--- src/rtl/ws_ctrl_pkg.sv ---
// Shared types for the weight-stationary array controller: FSM state encoding
// and the array fill/drain latency helper.
package ws_ctrl_pkg;

  typedef enum logic [2:0] {
    IDLE,
    CLEAR,
    WLOAD,
    STREAM,
    DRAIN,
    DONE
  } ws_state_e;

  // Cycles from an input entering column 0 to its psum leaving the bottom row.
  function automatic int drain_lat(input int rows, input int cols);
    return rows + cols - 1;
  endfunction

endpackage

--- src/rtl/ws_valid_delay_line.sv ---
// Fixed DEPTH-cycle valid delay line with synchronous flush.
// Latency DEPTH cycles; no backpressure, shifts every cycle.
module ws_valid_delay_line #(
  parameter int DEPTH = 7
) (
  input  logic clk,
  input  logic rst,
  input  logic flush,
  input  logic din,
  output logic dout
);

  logic [DEPTH-1:0] sr_q;
  logic [DEPTH-1:0] sr_d;

  generate
    if (DEPTH == 1) begin : g_single
      always_comb begin
        sr_d = flush ? 1'b0 : din;
      end
    end else begin : g_multi
      always_comb begin
        sr_d = flush ? '0 : {sr_q[DEPTH-2:0], din};
      end
    end
  endgenerate

  always_ff @(posedge clk or posedge rst) begin
    if (rst) begin
      sr_q <= '0;
    end else begin
      sr_q <= sr_d;
    end
  end

  assign dout = sr_q[DEPTH-1];

endmodule

--- src/rtl/ws_array_controller.sv ---
// Job sequencer for a weight-stationary PE array: clear, load ROWS weight rows, stream
// cfg_num_vec inputs, drain ROWS+COLS-1 cycles; stalls follow w_valid/if_valid.
module ws_array_controller
  import ws_ctrl_pkg::*;
#(
  parameter int ROWS      = 4,
  parameter int COLS      = 4,
  parameter int CNT_WIDTH = 16
) (
  input  logic                 clk,
  input  logic                 rst,
  input  logic                 start,
  input  logic                 abort,
  input  logic [CNT_WIDTH-1:0] cfg_num_vec,
  input  logic                 w_valid,
  output logic                 w_ready,
  input  logic                 if_valid,
  output logic                 if_ready,
  output logic                 wclr,
  output logic                 iclr,
  output logic [ROWS-1:0]      wload_row,
  output logic                 iload_valid,
  output logic                 psum_capture,
  output logic                 busy,
  output logic                 done,
  output logic                 err_zero_len
);

  localparam int DRAIN_LAT = drain_lat(ROWS, COLS);
  localparam int RW        = (ROWS > 1) ? $clog2(ROWS) : 1;
  localparam int DW        = $clog2(DRAIN_LAT + 1);

  ws_state_e            state_q, state_d;
  logic [RW-1:0]        row_q, row_d;
  logic [CNT_WIDTH-1:0] vec_q, vec_d;
  logic [CNT_WIDTH-1:0] num_q, num_d;
  logic [DW-1:0]        drn_q, drn_d;
  logic                 clr_q, clr_d;
  logic                 w_ready_q, w_ready_d;
  logic                 if_ready_q, if_ready_d;
  logic                 busy_q, busy_d;
  logic                 done_q, done_d;
  logic                 err_q, err_d;

  logic w_hs;
  logic if_hs;
  logic abort_take;

  assign w_hs       = w_valid & w_ready_q;
  assign if_hs      = if_valid & if_ready_q;
  assign abort_take = abort && (state_q != IDLE);

  always_comb begin
    state_d = state_q;
    row_d   = row_q;
    vec_d   = vec_q;
    num_d   = num_q;
    drn_d   = drn_q;
    err_d   = 1'b0;

    case (state_q)
      IDLE: begin
        if (start) begin
          if (cfg_num_vec != '0) begin
            state_d = CLEAR;
            num_d   = cfg_num_vec;
          end else begin
            err_d = 1'b1;
          end
        end
      end
      CLEAR: state_d = WLOAD;
      WLOAD: begin
        if (w_hs) begin
          if (row_q == RW'(ROWS - 1)) begin
            row_d   = '0;
            state_d = STREAM;
          end else begin
            row_d = row_q + RW'(1);
          end
        end
      end
      STREAM: begin
        // Compare against the job's latched length; cfg_num_vec may change mid-job.
        if (if_hs) begin
          if (vec_q == num_q - CNT_WIDTH'(1)) begin
            vec_d   = '0;
            state_d = DRAIN;
          end else begin
            vec_d = vec_q + CNT_WIDTH'(1);
          end
        end
      end
      DRAIN: begin
        if (drn_q == DW'(DRAIN_LAT - 1)) begin
          drn_d   = '0;
          state_d = DONE;
        end else begin
          drn_d = drn_q + DW'(1);
        end
      end
      DONE:    state_d = IDLE;
      default: state_d = IDLE;
    endcase

    if (abort_take) begin
      state_d = IDLE;
      row_d   = '0;
      vec_d   = '0;
      drn_d   = '0;
    end

    // Outputs are decoded from the next state so they register alongside it.
    clr_d      = (state_d == CLEAR) || abort_take;
    w_ready_d  = (state_d == WLOAD);
    if_ready_d = (state_d == STREAM);
    busy_d     = (state_d != IDLE);
    done_d     = (state_d == DONE);
  end

  always_ff @(posedge clk or posedge rst) begin
    if (rst) begin
      state_q    <= IDLE;
      row_q      <= '0;
      vec_q      <= '0;
      num_q      <= '0;
      drn_q      <= '0;
      clr_q      <= 1'b0;
      w_ready_q  <= 1'b0;
      if_ready_q <= 1'b0;
      busy_q     <= 1'b0;
      done_q     <= 1'b0;
      err_q      <= 1'b0;
    end else begin
      state_q    <= state_d;
      row_q      <= row_d;
      vec_q      <= vec_d;
      num_q      <= num_d;
      drn_q      <= drn_d;
      clr_q      <= clr_d;
      w_ready_q  <= w_ready_d;
      if_ready_q <= if_ready_d;
      busy_q     <= busy_d;
      done_q     <= done_d;
      err_q      <= err_d;
    end
  end

  ws_valid_delay_line #(
    .DEPTH(DRAIN_LAT)
  ) u_psum_dly (
    .clk  (clk),
    .rst  (rst),
    .flush(abort_take),
    .din  (iload_valid),
    .dout (psum_capture)
  );

  assign w_ready      = w_ready_q;
  assign if_ready     = if_ready_q;
  assign wclr         = clr_q;
  assign iclr         = clr_q;
  assign wload_row    = w_hs ? (ROWS'(1) << row_q) : '0;
  assign iload_valid  = if_hs;
  assign busy         = busy_q;
  assign done         = done_q;
  assign err_zero_len = err_q;

endmodule
--- config.mk ---
export PLATFORM = ihp-sg13g2
export DESIGN_NAME = ws_array_controller
export DESIGN_NICKNAME = d
export VERILOG_FILES = /design/src/rtl/ws_ctrl_pkg.sv /design/src/rtl/ws_valid_delay_line.sv /design/src/rtl/ws_array_controller.sv
export SDC_FILE = /design/constraint.sdc
export NUM_CORES = 1
export LEC_CHECK = 0
export ABC_AREA = 1
export BUFFER_PORTS_ARGS = -buffer_cell sg13g2_buf_2
export CAP_MARGIN = 20
export CORE_MARGIN = 20
export CORE_UTILIZATION = 51
export DETAILED_ROUTE_END_ITERATION = 8
export PLACE_DENSITY = 0.72
export SETUP_SLACK_MARGIN = 0.05
export SLEW_MARGIN = 20
export SYNTH_ARGS = -nofsm -noshare
export SYNTH_HDL_FRONTEND = slang
export SYNTH_SLANG_ARGS = --single-unit
--- constraint.sdc ---
create_clock -name clk -period 2.9 [get_ports clk]
set_input_delay 0.87 -clock clk [delete_from_list [all_inputs] [get_ports clk]]
set_output_delay 0.87 -clock clk [all_outputs]
set_load 0.02 [all_outputs]
--- ihp-sg13g2_excerpts/config.mk ---
# Excerpt of ihp-sg13g2/config.mk
# The design's config.mk overrides what is set with ?=.
export DONT_USE_CELLS += \
sg13g2_lgcp_1 \
sg13g2_sighold \
sg13g2_slgcp_1 \
sg13g2_dfrbp_2
export MIN_ROUTING_LAYER    ?= Metal2
export MAX_ROUTING_LAYER    ?= Metal5
--- ihp-sg13g2_excerpts/tech.lef ---
# Excerpt of ihp-sg13g2/lef/sg13g2_tech.lef
LAYER Metal1
  TYPE ROUTING ;
  DIRECTION HORIZONTAL ;
  PITCH 0.42 ;
  WIDTH 0.16 ;
END Metal1
LAYER Metal2
  TYPE ROUTING ;
  DIRECTION VERTICAL ;
  PITCH 0.48 ;
  WIDTH 0.20 ;
END Metal2
LAYER Metal3
  TYPE ROUTING ;
  DIRECTION HORIZONTAL ;
  PITCH 0.42 ;
  WIDTH 0.20 ;
END Metal3
LAYER Metal4
  TYPE ROUTING ;
  DIRECTION VERTICAL ;
  PITCH 0.48 ;
  WIDTH 0.20 ;
END Metal4
LAYER Metal5
  TYPE ROUTING ;
  DIRECTION HORIZONTAL ;
  PITCH 0.42 ;
  WIDTH 0.20 ;
END Metal5
# Excerpt of ihp-sg13g2/lef/sg13g2_stdcell.lef
SITE CoreSite
  CLASS CORE ;
  SIZE 0.48 BY 3.78 ;
END CoreSite
--- ihp-sg13g2_excerpts/setRC.tcl ---
# Excerpt of ihp-sg13g2/setRC.tcl
# kohm/um and pF/um, for estimates until the routed wires are extracted.
set_layer_rc -layer Metal2 -resistance 2.53519E-03 -capacitance 1.69121E-04
set_layer_rc -layer Metal3 -resistance 1.54329E-03 -capacitance 1.82832E-04
set_layer_rc -layer Metal4 -resistance 6.31424E-04 -capacitance 1.66454E-04
set_layer_rc -layer Metal5 -resistance 6.84051E-04 -capacitance 8.57431E-05
set_wire_rc -signal -resistance 2.07259E-03 -capacitance 1.73072E-04
set_wire_rc -clock -resistance 2.48603E-03 -capacitance 1.44812E-04
--- ihp-sg13g2_excerpts/cells.lib ---
/* Excerpt of the cell library that the flow read, with its values unchanged. It holds, for a
   selection of cell families, the type with the most total area after synthesis of run 1. It also
   covers part of the worst setup path after synthesis of run 1. Delay tables are given for some
   arcs of that path, cut to the rows and columns near its slews and loads. Other cells, attributes
   and tables are omitted. */
/* ihp-sg13g2/lib/sg13g2_stdcell_typ_1p20V_25C.lib */
library (sg13g2_stdcell_typ_1p20V_25C) {
  delay_model : table_lookup;
  capacitive_load_unit (1,pf);
  leakage_power_unit : "1pW";
  time_unit : "1ns";
  voltage_unit : "1V";
  input_threshold_pct_fall : 50;
  input_threshold_pct_rise : 50;
  nom_temperature : 25;
  nom_voltage : 1.2;
  output_threshold_pct_fall : 50;
  output_threshold_pct_rise : 50;
  slew_lower_threshold_pct_fall : 20;
  slew_lower_threshold_pct_rise : 20;
  slew_upper_threshold_pct_fall : 80;
  slew_upper_threshold_pct_rise : 80;
  operating_conditions (sg13g2_stdcell_typ_1p20V_25C) {
    process : 1;
    temperature : 25;
    voltage : 1.2;
  }
  lu_table_template (TIMING_DELAY_7x7ds1) {
    variable_1 : input_net_transition;
    variable_2 : total_output_net_capacitance;
  }
  cell (sg13g2_dfrbpq_1) {
    area : 48.9888;
    cell_leakage_power : 510.516;
    pin (Q) {
      direction : "output";
      function : "IQ";
    }
    pin (CLK) {
      direction : "input";
      capacitance : 0.00276968;
    }
    pin (D) {
      direction : "input";
      capacitance : 0.00141962;
    }
    pin (RESET_B) {
      direction : "input";
      capacitance : 0.00508666;
    }
    ff (IQ,IQN) {
      clear : "RESET_B'";
      clocked_on : "CLK";
      next_state : "D";
    }
  }
  cell (sg13g2_inv_1) {
    area : 5.4432;
    cell_leakage_power : 63.0032;
    pin (Y) {
      direction : "output";
      function : "!(A)";
    }
    pin (A) {
      direction : "input";
      capacitance : 0.00286745;
    }
  }
  cell (sg13g2_nand2_1) {
    area : 7.2576;
    cell_leakage_power : 81.2456;
    pin (Y) {
      direction : "output";
      function : "!(A*B)";
      timing () {
        related_pin : "A";
        timing_sense : negative_unate;
        timing_type : combinational;
        cell_fall (TIMING_DELAY_7x7ds1) {
          index_1 ("0.0186, 0.0966");
          index_2 ("0.001, 0.0234");
          values ( \
            "0.0301493, 0.124142", \
            "0.0529312, 0.165599" \
          );
        }
      }
    }
    pin (A) {
      direction : "input";
      capacitance : 0.00288593;
    }
    pin (B) {
      direction : "input";
      capacitance : 0.00297812;
    }
  }
  cell (sg13g2_nor2_1) {
    area : 7.2576;
    cell_leakage_power : 82.9235;
    pin (Y) {
      direction : "output";
      function : "!(A+B)";
    }
    pin (A) {
      direction : "input";
      capacitance : 0.00304068;
    }
    pin (B) {
      direction : "input";
      capacitance : 0.00291906;
    }
  }
  cell (sg13g2_nor3_1) {
    area : 9.072;
    pin (Y) {
      direction : "output";
      function : "!(A+B+C)";
      timing () {
        related_pin : "C";
        timing_sense : negative_unate;
        timing_type : combinational;
        cell_rise (TIMING_DELAY_7x7ds1) {
          index_1 ("0.0966, 0.174, 0.3294");
          index_2 ("0.001, 0.0234");
          values ( \
            "0.079928, 0.28532", \
            "0.0963977, 0.315647", \
            "0.11943, 0.375461" \
          );
        }
      }
    }
    pin (A) {
      direction : "input";
      capacitance : 0.00301098;
    }
    pin (B) {
      direction : "input";
      capacitance : 0.00302226;
    }
    pin (C) {
      direction : "input";
      capacitance : 0.00289876;
    }
  }
}
==> Cells and area after synthesis of run 1, for the excerpt's cell types <==
{ "synth_cells_by_type": {"columns": ["lib_cell", "n", "total_area_um2"], "rows": [
  ["dfrbpq_1", 53, 2596.4],
  ["nand2_1", 66, 479.0],
  ["nor2_1", 44, 319.3],
  ["inv_1", 44, 239.5],
  ["nor3_1", 20, 181.4],
  ["other types (23)", 115, 1250.1],
  ["all cells", 342, 5065.8]
]} }

==> Slew, load and delay along the worst setup path after synthesis of run 1 <==
Ideal clock, no wire load.
{ "synth_launch": {"path_type": "input port to output port", "port_arrival_ns": 0.8700} }
{ "synth_arcs": {"columns": ["lib_cell", "arc", "edges", "input_transition_ns", "output_load_pF", "arc_delay_ns", "out_arrival_ns"], "rows": [
  ["nand2_1", "A->Y", "rise->fall", 0.0000, 0.0141, 0.0772, 0.9472],
  ["nor3_1", "C->Y", "fall->rise", 0.0966, 0.0225, 0.2775, 1.2247]
]} }
{ "synth_path_end": {"arrival_time_ns": 1.2247, "required_time_ns": 2.0300, "path_slack_ns": 0.8053} }

==> impl_metrics.csv, run 1 <==
group,metric,value,unit
status,outcome,"finished, final reports clean",
route,vias,2230,
sta,final_hold_viol_count,0,
floorplanning,taps,0,
flow_run,cap_violations,0,
placed_design,dp.cells,385,
power,p_clk_share,13.4,%
floorplanning,die-area,19500,sq um
route,drt_pass1_iterations,4,
placed_design,post-place-ws,0.723,ns
sta,fin_tns_setup,0,ns
logic_synthesis,yosysSeqAreaShare,51.3,%
worst_setup_path,cp_data_arrival_time,1.31,ns
cts,hold_buffers,0,
logic_synthesis,synth_cell_types,28,
placed_design,place.gp.congestion,0.544,
power,p_int,1.51,mW
placed_design,io_buffers,34,
logic_synthesis,syn_area,5070,sq um
global_route,grt_pass1_vias,2272,
hold_path,hold_class,"reg2reg",
cts,clk_path_buf_depth,2,
worst_setup_path,worst_r2r_path_depth,15,
cells_and_area,antenna_cells,0,
route,wl_metal2,3.99,mm
sta,worstMarginPinSlew,0.263,ns
global_route,grt_first_pass_wirelength,12.6,mm
sta,drv_fanout,0,
logic_synthesis,synthFlopType,"dfrbpq_1",
floorplanning,fp.dieH,140,um
floorplanning,io_pins,35,
route,wl_metal4,122,um
sta,slew_headroom,89.5,%
floorplanning,core,9390,sq um
cells_and_area,num-fill-cells,502,
cts,cts_buffers,9,
power,power.switching,482,uW
route,wl_metal3,3.62,mm
global_route,grt.total_usage,5.70,%
worst_setup_path,crit_required,2.03,ns
sta,fmax,460,MHz
power,pwr-share-seq,64.3,%
power,peakVddDrop,5.17,mV
route,ant_nets,0,
cts,cts-resized-gates,0,
sta,setup_violations,0,
logic_synthesis,syn_inst,342,
route,drcViolationCount,0,
worst_setup_path,worstSetupPathType,"in2out",
sta,drv_slew,0,
route,wirelength,7.73,mm
worst_setup_path,end_kind,"output pin",
sta,period_share,75.0,%
power,p_leak,263,nW
cells_and_area,fin_cells,397,
cells_and_area,drive_gt1_share,13.9,%
logic_synthesis,yosysWarnings,1,
sta,rsz0062_at_grt,"false",
cts,clk_pin_slew,0.05,ns
cts,h-tree-depth,3,
floorplanning,num_rows,25,
cts,numClockSinks,53,
route,detail_route.vias_per_cell,5.62,
cells_and_area,nets,418,
sta,timing.final.ws_setup,0.725,ns
sta,clock_skew,0.00812,ns
logic_synthesis,synth-seq-cells,53,
sta,period_needed,2.18,ns
cts,root_buffer,"buf_4",
sta,holdWs,0.267,ns
cells_and_area,syn_to_final_growth,9.99,%
worst_setup_path,start_kind,"input port",
global_route,grt_max_degree,9,
floorplanning,die_x,140,um
logic_synthesis,synth_nets,364,
power,swShare,24.2,%
global_route,antenna_found_initial,0,
power,combPwrFrac,22.3,%
cts,postCtsSetupBuffers,0,
power,power.density,358,nW/um^2
route,drtIter0Drc,98,
route,post_drt_wl_per_cell,19.5,um
cts,clk_latency,0.24,ns
hold_path,min_path_cells,1,
logic_synthesis,syn_area_per_cell,14.8,sq um
worst_setup_path,cp_max_fo,5,
placed_design,place_hpwl,6.26,mm
global_route,gr-total-overflow,0,
floorplanning,start_util,54.0,%
cts,cts_tree,"done",
[power by group through the flow]
| stage | Clock, mW | Sequential, mW | Combinational (mW) |
|---|---|---|---|
| after floorplan | 0 | 1.29 | 0.342 |
| after global placement | 0 | 1.29 | 0.436 |
| after detailed placement | 0 | 1.30 | 0.446 |
| after CTS | 0.277 | 1.28 | 0.447 |
| after global routing | 0.303 | 1.29 | 0.509 |
| final | 0.267 | 1.28 | 0.444 |
[stage by stage]
step	util, %	area (sq um)	power [mW]
6_report	59.3	5570	1.99
5_1_grt	59.3	5570	2.10
4_1_cts	59.3	5570	2.01
3_5_place_dp	57.8	5430	1.74
3_3_place_gp	57.8	5430	1.73
2_1_floorplan	-	5070	1.63
[critical path: stages]
cell	delay (ns)
buf_2	0.05
nand2_1	0.10
nor3_1	0.14
buf_2	0.14
[cell usage after synthesis (5+ instances only)]
cell type	count	area share, %
a21oi_1	20	3.6
buf_1	5	0.72
dfrbpq_1	53	51
inv_1	44	4.7
nand2_1	66	9.5
nand3_1	20	3.6
nand4_1	6	1.3
nor2_1	44	6.3
nor2b_1	11	2.0
nor3_1	20	3.6
nor4_1	7	1.5
o21ai_1	6	1.1
xnor2_1	16	4.6
[metal layers]
metal   vias up  share of wire, %  track usage [%]
Metal1     1250                 -                -
Metal2      955                52             13.5
Metal3       25                47             9.64
Metal4        0               1.6           0.0959
Metal5        -                 0                0
[state kept, by name, summed over array words and instances, names as in the netlist]
name,cells
drn_q,3
iclr,1
if_ready,1
done,1
state_q,3
err_zero_len,1
busy,1
vec_q,16
w_ready,1
u_psum_dly.sr_q,7
row_q,2
num_q,16
[placed cells by master (no fill, tap or decap), drive strengths merged, types with 14 or more instances in the layout]
cell type | Yosys | final
a21oi | 21 | 21
buf | 6 | 58
dfrbpq | 53 | 53
inv | 44 | 47
nand2 | 68 | 68
nand3 | 20 | 20
nor2 | 46 | 46
nor2b | 14 | 14
nor3 | 22 | 22
xnor2 | 16 | 16
[worst paths after layout]
path	from	end	slack (ns)
min	u_psum_dly.sr_q[3]$_DFF_PP0_	u_psum_dly.sr_q[4]$_DFF_PP0_	0.27
max	w_valid	wload_row[3]	0.72
min reg2reg	u_psum_dly.sr_q[3]$_DFF_PP0_	u_psum_dly.sr_q[4]$_DFF_PP0_	0.27
min in group asynchronous	rst	num_q[15]$_DFFE_PP0P_	0.98
max in group asynchronous	rst	u_psum_dly.sr_q[2]$_DFF_PP0_	1.40
max reg2reg	num_q[0]$_DFFE_PP0P_	vec_q[3]$_DFFE_PP0P_	0.76
[cell type report]
cell class,instances,area (sq um),area share [%]
Sequential cell,53,2600,46.6
Multi-Input combinational cell,239,2170,38.9
Timing Repair Buffer,49,419,7.52
Inverter,44,240,4.30
Clock buffer,9,131,2.34
Clock inverter,3,16.3,0.293
[kinds of logic after synthesis]
group                     Yosys count  share of synthesized area, %
and+or+nand+nor                   191                          31.6
muxes                               3                          1.11
xor gates and xnor gates           17                          4.87
buffers and inverters              50                          5.91
AOI/OAI and AO/OA                  28                          5.23
DFF                                53                          51.3
Power figures use the tool's default switching activity.
==> run 2: changes to the inputs <==
==> constraint.sdc (replaced) <==
create_clock -name clk -period 2.1 [get_ports clk]
set_input_delay 0.63 -clock clk [delete_from_list [all_inputs] [get_ports clk]]
set_output_delay 0.63 -clock clk [all_outputs]
set_load 0.02 [all_outputs]
==> impl_metrics.csv, run 2 (synthesis gave the netlist of run 1 again) <==
group,metric,value,unit
status,outcome,"finished, final reports clean",
sta,final_hold_viol_count,0,
cts,clk_path_buf_depth,2,
sta,period_share,95.9,%
route,drcViolationCount,0,
route,drt_pass1_iterations,4,
worst_setup_path,ff2ff_setup_slack,0.09,ns
global_route,antenna_found_initial,0,
worst_setup_path,worst_r2r_path_depth,14,
cts,numClockSinks,53,
cells_and_area,reg_top3,"num_q (16), vec_q (16), u_psum_dly.sr_q (7)",
route,wirelength,8.07,mm
floorplanning,die-area,19500,sq um
cts,cts_tree,"done",
power,p_clk_share,13.0,%
cells_and_area,drive_gt1_share,18.8,%
sta,fmax,496,MHz
sta,setup_violations,0,
worst_setup_path,slowest_delay,0.20,ns
route,wl_metal2,4.34,mm
hold_path,min_path_cells,1,
floorplanning,fp.dieH,140,um
worst_setup_path,slowest_stage,"dfrbpq_2",
sta,worstMarginPinSlew,0.246,ns
sta,drv_slew,0,
sta,rsz0062_at_grt,"true",
cells_and_area,antenna_cells,0,
route,drtIter0Drc,111,
power,pwr-share-seq,62.6,%
placed_design,post-place-ws,0.0709,ns
global_route,gr-total-overflow,0,
floorplanning,start_util,54.0,%
flow_run,cap_violations,0,
worst_setup_path,timing.rr.end,"done$_DFF_PP0_",
floorplanning,io_pins,35,
route,detail_route.vias_per_cell,5.54,
placed_design,place_hpwl,6.29,mm
hold_path,min_from,"u_psum_dly.sr_q[3]$_DFF_PP0_",
power,combPwrFrac,24.4,%
cells_and_area,most-common-layout-cells,"nand2_1 (62), dfrbpq_1 (51), inv_1 (47)",
hold_path,hold_class,"reg2reg",
global_route,grt_max_degree,9,
worst_setup_path,critPathBufInv,1,
floorplanning,core,9390,sq um
route,post_drt_wl_per_cell,19.5,um
sta,clock_skew,0.00719,ns
worst_setup_path,crit_required,2.22,ns
power,swShare,24.4,%
placed_design,io_buffers,34,
cells_and_area,syn_to_final_growth,15.0,%
route,ant_nets,0,
floorplanning,taps,0,
power,power.switching,688,uW
cts,h-tree-depth,3,
cells_and_area,post-route-util,62.1,%
worst_setup_path,worst-path-stages,14,
route,vias,2295,
worst_setup_path,end_kind,"register",
worst_setup_path,crit_top_cell,"nand2_1",
floorplanning,num_rows,25,
cells_and_area,nets,435,
cts,root_buffer,"buf_4",
cells_and_area,layout_commonest_cell,"nand2_1",
cts,clk_latency,0.23,ns
route,wl_metal3,3.60,mm
global_route,grt_first_pass_wirelength,12.9,mm
worst_setup_path,crit_path_cell_trace,"nor2_2, nand4_1, nor3_2, nand4_1, nor3_2, nand3_1, nand2_1, nand2_1, nand2_1, nor2b_2, nand3_1, buf_1, a21oi_2, and2_1",
global_route,grt_pass1_vias,2312,
sta,slew_headroom,90.2,%
sta,period_needed,2.01,ns
hold_path,worstHoldEndpoint,"u_psum_dly.sr_q[4]$_DFF_PP0_",
power,p_leak,245,nW
power,power.density,484,nW/um^2
cts,cts_buffers,9,
worst_setup_path,cp_max_fo,4,
worst_setup_path,r2r_start,"num_q[0]$_DFFE_PP0P_",
placed_design,place.gp.congestion,0.544,
power,peakVddDrop,9.64,mV
global_route,grt.total_usage,5.83,%
worst_setup_path,cp_data_arrival_time,2.13,ns
cts,clk_pin_slew,0.05,ns
route,wl_metal4,132,um
worst_setup_path,worstSetupPathType,"reg2reg",
power,p_int,2.13,mW
sta,drv_fanout,0,
worst_setup_path,path_delay_family,"simple AND/OR/NAND/NOR gates",
floorplanning,die_x,140,um
sta,timing.final.ws_setup,0.0858,ns
worst_setup_path,start_kind,"register",
[run 2: changes by cell type in the layout (fill, tap and decap cells not counted), sizes merged]
cell / previous run / this run
buf: 58 / 75
[run 2: final cells by class]
cell class | instances | area [sq um]
fill | 513 | 3560
sequential | 53 | 2600
multi-input combinational | 239 | 2250
timing repair buffer | 66 | 595
inverter | 44 | 240
clock buffer | 9 | 131
clock inverter | 3 | 16.3
[run 2: worst max-delay path by stage]
stage                                end            startpoint  slack, ns
global route              done$_DFF_PP0_  num_q[0]$_DFFE_PP0P_      -0.08
CTS                 vec_q[3]$_DFFE_PP0P_  num_q[0]$_DFFE_PP0P_       0.07
detailed placement  vec_q[3]$_DFFE_PP0P_  num_q[0]$_DFFE_PP0P_       0.07
finish                    done$_DFF_PP0_  num_q[0]$_DFFE_PP0P_       0.09
floorplan                 busy$_DFF_PP0_                   rst       0.33
global placement    vec_q[5]$_DFFE_PP0P_  num_q[0]$_DFFE_PP0P_       0.15
[run 2: repair_timing]
item                       in CTS  in global routing
setup buffers                   0                 12
setup endpoints to repair       0                 23
hold buffers                    0                  0
gates resized for setup         0                 21
[run 2: layer usage]
layer | part of all wire, % | GRT usage [%]
Metal5 | 0 | 0
Metal2 | 54 | 14.4
Metal4 | 1.6 | 0
Metal3 | 45 | 9.55
[run 2: power by group through the flow]
stage | registers, mW | logic (mW) | clock network [mW]
floorplan | 1.78 | 0.472 | 0
global placement | 1.78 | 0.613 | 0
detailed placement | 1.78 | 0.627 | 0
CTS | 1.77 | 0.628 | 0.378
global route | 1.78 | 0.786 | 0.407
finish | 1.77 | 0.688 | 0.367
[run 2: through the flow]
step	setup TNS (ns)	total power, mW	cells	cell area (sq um)	hold WS [ns]
floorplan	0	2.25	342	5070	0.246
global placement	0	2.39	390	5470	0.250
detailed placement	0	2.41	390	5470	0.254
CTS	0	2.77	402	5620	0.269
global route	-0.817	2.98	414	5830	0.275
finish	0	2.82	414	5830	0.268
==> run 3: changes to the inputs <==
--- a/config.mk
+++ b/config.mk
@@ -5,13 +5,12 @@
 export SDC_FILE = /design/constraint.sdc
 export NUM_CORES = 1
 export LEC_CHECK = 0
-export ABC_AREA = 1
 export BUFFER_PORTS_ARGS = -buffer_cell sg13g2_buf_2
 export CAP_MARGIN = 20
 export CORE_MARGIN = 20
 export CORE_UTILIZATION = 51
 export DETAILED_ROUTE_END_ITERATION = 8
-export PLACE_DENSITY = 0.72
+export PLACE_DENSITY = 0.71
 export SETUP_SLACK_MARGIN = 0.05
 export SLEW_MARGIN = 20
 export SYNTH_ARGS = -nofsm -noshare
==> impl_metrics.csv, run 3 <==
group,metric,value,unit
cts,clk_path_buf_depth,2,
logic_synthesis,synth-seq-cells,53,
global_route,grt_pass1_vias,2569,
route,drcViolationCount,0,
floorplanning,taps,0,
sta,period_share,86.6,%
sta,drv_fanout,0,
logic_synthesis,synth_comb_area_leader,"simple AND/OR/NAND/NOR gates",
logic_synthesis,yosysWarnings,1,
cts,hold_buffers,0,
cells_and_area,most-common-layout-cells,"dfrbpq_1 (53), buf_2 (38), buf_1 (26)",
hold_path,hold_class,"reg2reg",
cells_and_area,drive_gt1_share,16.7,%
route,ant_nets,0,
route,drtIter0Drc,158,
logic_synthesis,synth_mux_area_share,7.66,%
logic_synthesis,netlist_top_cells_count,"dfrbpq_1 (53), nor2_1 (23), mux2_1 (22), nand3_1 (22), nor3_1 (17)",
worst_setup_path,end_kind,"register",
worst_setup_path,worstSetupPathType,"reg2reg",
logic_synthesis,ys_top_cells_by_area,"dfrbpq_1 (47%), mux2_1 (7.3%), xnor2_1 (4.0%)",
route,drt_pass1_iterations,4,
power,power.density,403,nW/um^2
power,peakVddDrop,4.13,mV
worst_setup_path,slowest_stage,"or4_2",
logic_synthesis,synth_compound_area_share,6.16,%
global_route,grt.total_usage,6.83,%
logic_synthesis,synth_nets,337,
cts,clk_latency,0.23,ns
floorplanning,io_pins,35,
worst_setup_path,cp_max_fo,6,
cts,clk_pin_slew,0.05,ns
logic_synthesis,synthFlopType,"dfrbpq_1",
logic_synthesis,syn_area,5470,sq um
sta,rsz0062_at_grt,"false",
floorplanning,die_x,144,um
placed_design,place_hpwl,7.70,mm
cells_and_area,syn_to_final_growth,9.75,%
sta,slew_headroom,83.5,%
sta,fmax,550,MHz
sta,fin_tns_setup,0,ns
cells_and_area,seq_area,2600,sq um
cells_and_area,nets,399,
logic_synthesis,synth_cell_types,33,
sta,drv_slew,0,
placed_design,post-place-ws,0.185,ns
worst_setup_path,crit_path_cell_trace,"or4_2, nor4_1, mux2_1, a221oi_1, nand4_1, buf_1, nor2_1, a21o_1",
cells_and_area,num-fill-cells,548,
global_route,grt_first_pass_wirelength,15.8,mm
logic_synthesis,yosysMostFrequentCell,"dfrbpq_1",
worst_setup_path,crit_path_start,"num_q[0]$_DFFE_PP0P_",
power,p_leak,284,nW
cts,h-tree-depth,3,
cells_and_area,multi_input_area,2650,sq um
flow_run,cap_violations,0,
global_route,gr-total-overflow,0,
cells_and_area,antenna_cells,0,
floorplanning,start_util,54.0,%
logic_synthesis,syn_inst,315,
route,detail_route.vias_per_cell,6.60,
cts,root_buffer,"buf_4",
placed_design,io_buffers,34,
cts,numClockSinks,53,
global_route,antenna_found_initial,0,
floorplanning,fp.dieH,144,um
floorplanning,die-area,20600,sq um
cells_and_area,reg_top3,"num_q (16), vec_q (16), u_psum_dly.sr_q (7)",
sta,timing.final.ws_setup,0.281,ns
global_route,grt_max_degree,9,
cts,cts-resized-gates,0,
sta,worstMarginPinSlew,0.413,ns
worst_setup_path,ff2ff_setup_slack,0.28,ns
worst_setup_path,start_kind,"register",
logic_synthesis,synth_xor_xnor_area_share,6.90,%
logic_synthesis,synthSimpleGateAreaFrac,27.7,%
worst_setup_path,crit_required,2.22,ns
logic_synthesis,syn_area_per_cell,17.4,sq um
worst_setup_path,worst_r2r_path_depth,8,
sta,setup_violations,0,
floorplanning,core,10100,sq um
cells_and_area,layout_commonest_cell,"dfrbpq_1",
power,power,2.42,mW
placed_design,place.gp.congestion,0.522,
cts,cts_tree,"done",
sta,period_needed,1.82,ns
worst_setup_path,r2r_start,"num_q[0]$_DFFE_PP0P_",
route,wirelength,9.80,mm
worst_setup_path,slowest_delay,0.32,ns
worst_setup_path,cp_data_arrival_time,1.93,ns
floorplanning,num_rows,26,
sta,final_hold_viol_count,0,
logic_synthesis,synth_top_area_share,47.4,%
worst_setup_path,cp-endpoint,"state_q[2]$_DFF_PP0_",
worst_setup_path,timing.rr.end,"state_q[2]$_DFF_PP0_",
logic_synthesis,yosysTopAreaCell,"dfrbpq_1",
cts,cts_buffers,9,
sta,clock_skew,0.00619,ns
route,post_drt_wl_per_cell,25.9,um
route,vias,2495,
status,outcome,"finished, final reports clean",
logic_synthesis,yosysSeqAreaShare,47.4,%
cts,postCtsSetupBuffers,0,
-- run 3: cell types whose count changed after synthesis, moves of 4 or more --
cell,previous run,this run
mux2_1,2,22
nor4_1,7,12
inv_1,44,15
nor2_1,44,23
a22oi_1,0,5
o21ai_1,6,14
nor3_2,2,12
a21oi_1,20,10
nand3b_1,1,7
or2_1,0,4
buf_4,0,4
a21o_1,0,4
xor2_1,1,11
nand2_1,66,15
-- run 3: where the power goes --
group	total [mW]	internal [mW]	switching, mW
logic	0.414	0.203	0.210
registers	1.64	1.53	0.107
clock network	0.371	0.162	0.208
-- run 3: through the flow --
step	instance area, sq um	hold WS (ns)	cells	util, %
floorplan	5470	0.246	315	-
global placement	5860	0.252	366	57.8
detailed placement	5860	0.252	366	57.8
CTS	6010	0.266	378	59.2
global route	6010	0.276	378	59.2
finish	6010	0.263	378	59.2
-- run 3: logic make-up (layout without fill, tap and decap cells) --
| family | Yosys count | after routing |
|---|---|---|
| and+or+nand+nor | 151 | 151 |
| AOI/OAI and AO/OA | 34 | 34 |
| muxes | 23 | 23 |
| xor gates and xnor gates | 26 | 26 |
| buffers and inverters | 28 | 91 |
| DFF | 53 | 53 |
-- run 3: layer usage --
layer	track usage (%)	up-vias	routed length, um
Metal1	-	1280	-
Metal2	17.3	1152	5120
Metal3	10.7	63	4390
Metal4	0.0230	0	289
Metal5	0	-	0
-- run 3: how the worst min path moves through the flow --
stage / from / to / depth (start not counted)
CTS: u_psum_dly.sr_q[4]$_DFF_PP0_ / u_psum_dly.sr_q[5]$_DFF_PP0_ / 1
detailed placement: u_psum_dly.sr_q[3]$_DFF_PP0_ / u_psum_dly.sr_q[4]$_DFF_PP0_ / 1
global placement: u_psum_dly.sr_q[5]$_DFF_PP0_ / u_psum_dly.sr_q[6]$_DFF_PP0_ / 1
floorplan: u_psum_dly.sr_q[0]$_DFF_PP0_ / u_psum_dly.sr_q[1]$_DFF_PP0_ / 1
global route: u_psum_dly.sr_q[4]$_DFF_PP0_ / u_psum_dly.sr_q[5]$_DFF_PP0_ / 1
finish: u_psum_dly.sr_q[4]$_DFF_PP0_ / u_psum_dly.sr_q[5]$_DFF_PP0_ / 1
-- run 3: final cells by class --
class / instances / area share, %
multi-input cells: 234 / 44.1
flip-flops and latches: 53 / 43.2
repair buffers: 64 / 8.88
clock buffers: 9 / 2.18
inverters: 15 / 1.36
clock inverters: 3 / 0.272
-- run 3: worst max-delay path: cells and delay by family, from the launching register on --
kind                   cells  cell delay [ns]
AOI/OAI and AO/OA          2             0.25
buffers and inverters      1             0.15
DFF                        1             0.25
muxes                      1             0.22
and+or+nand+nor            4             0.84
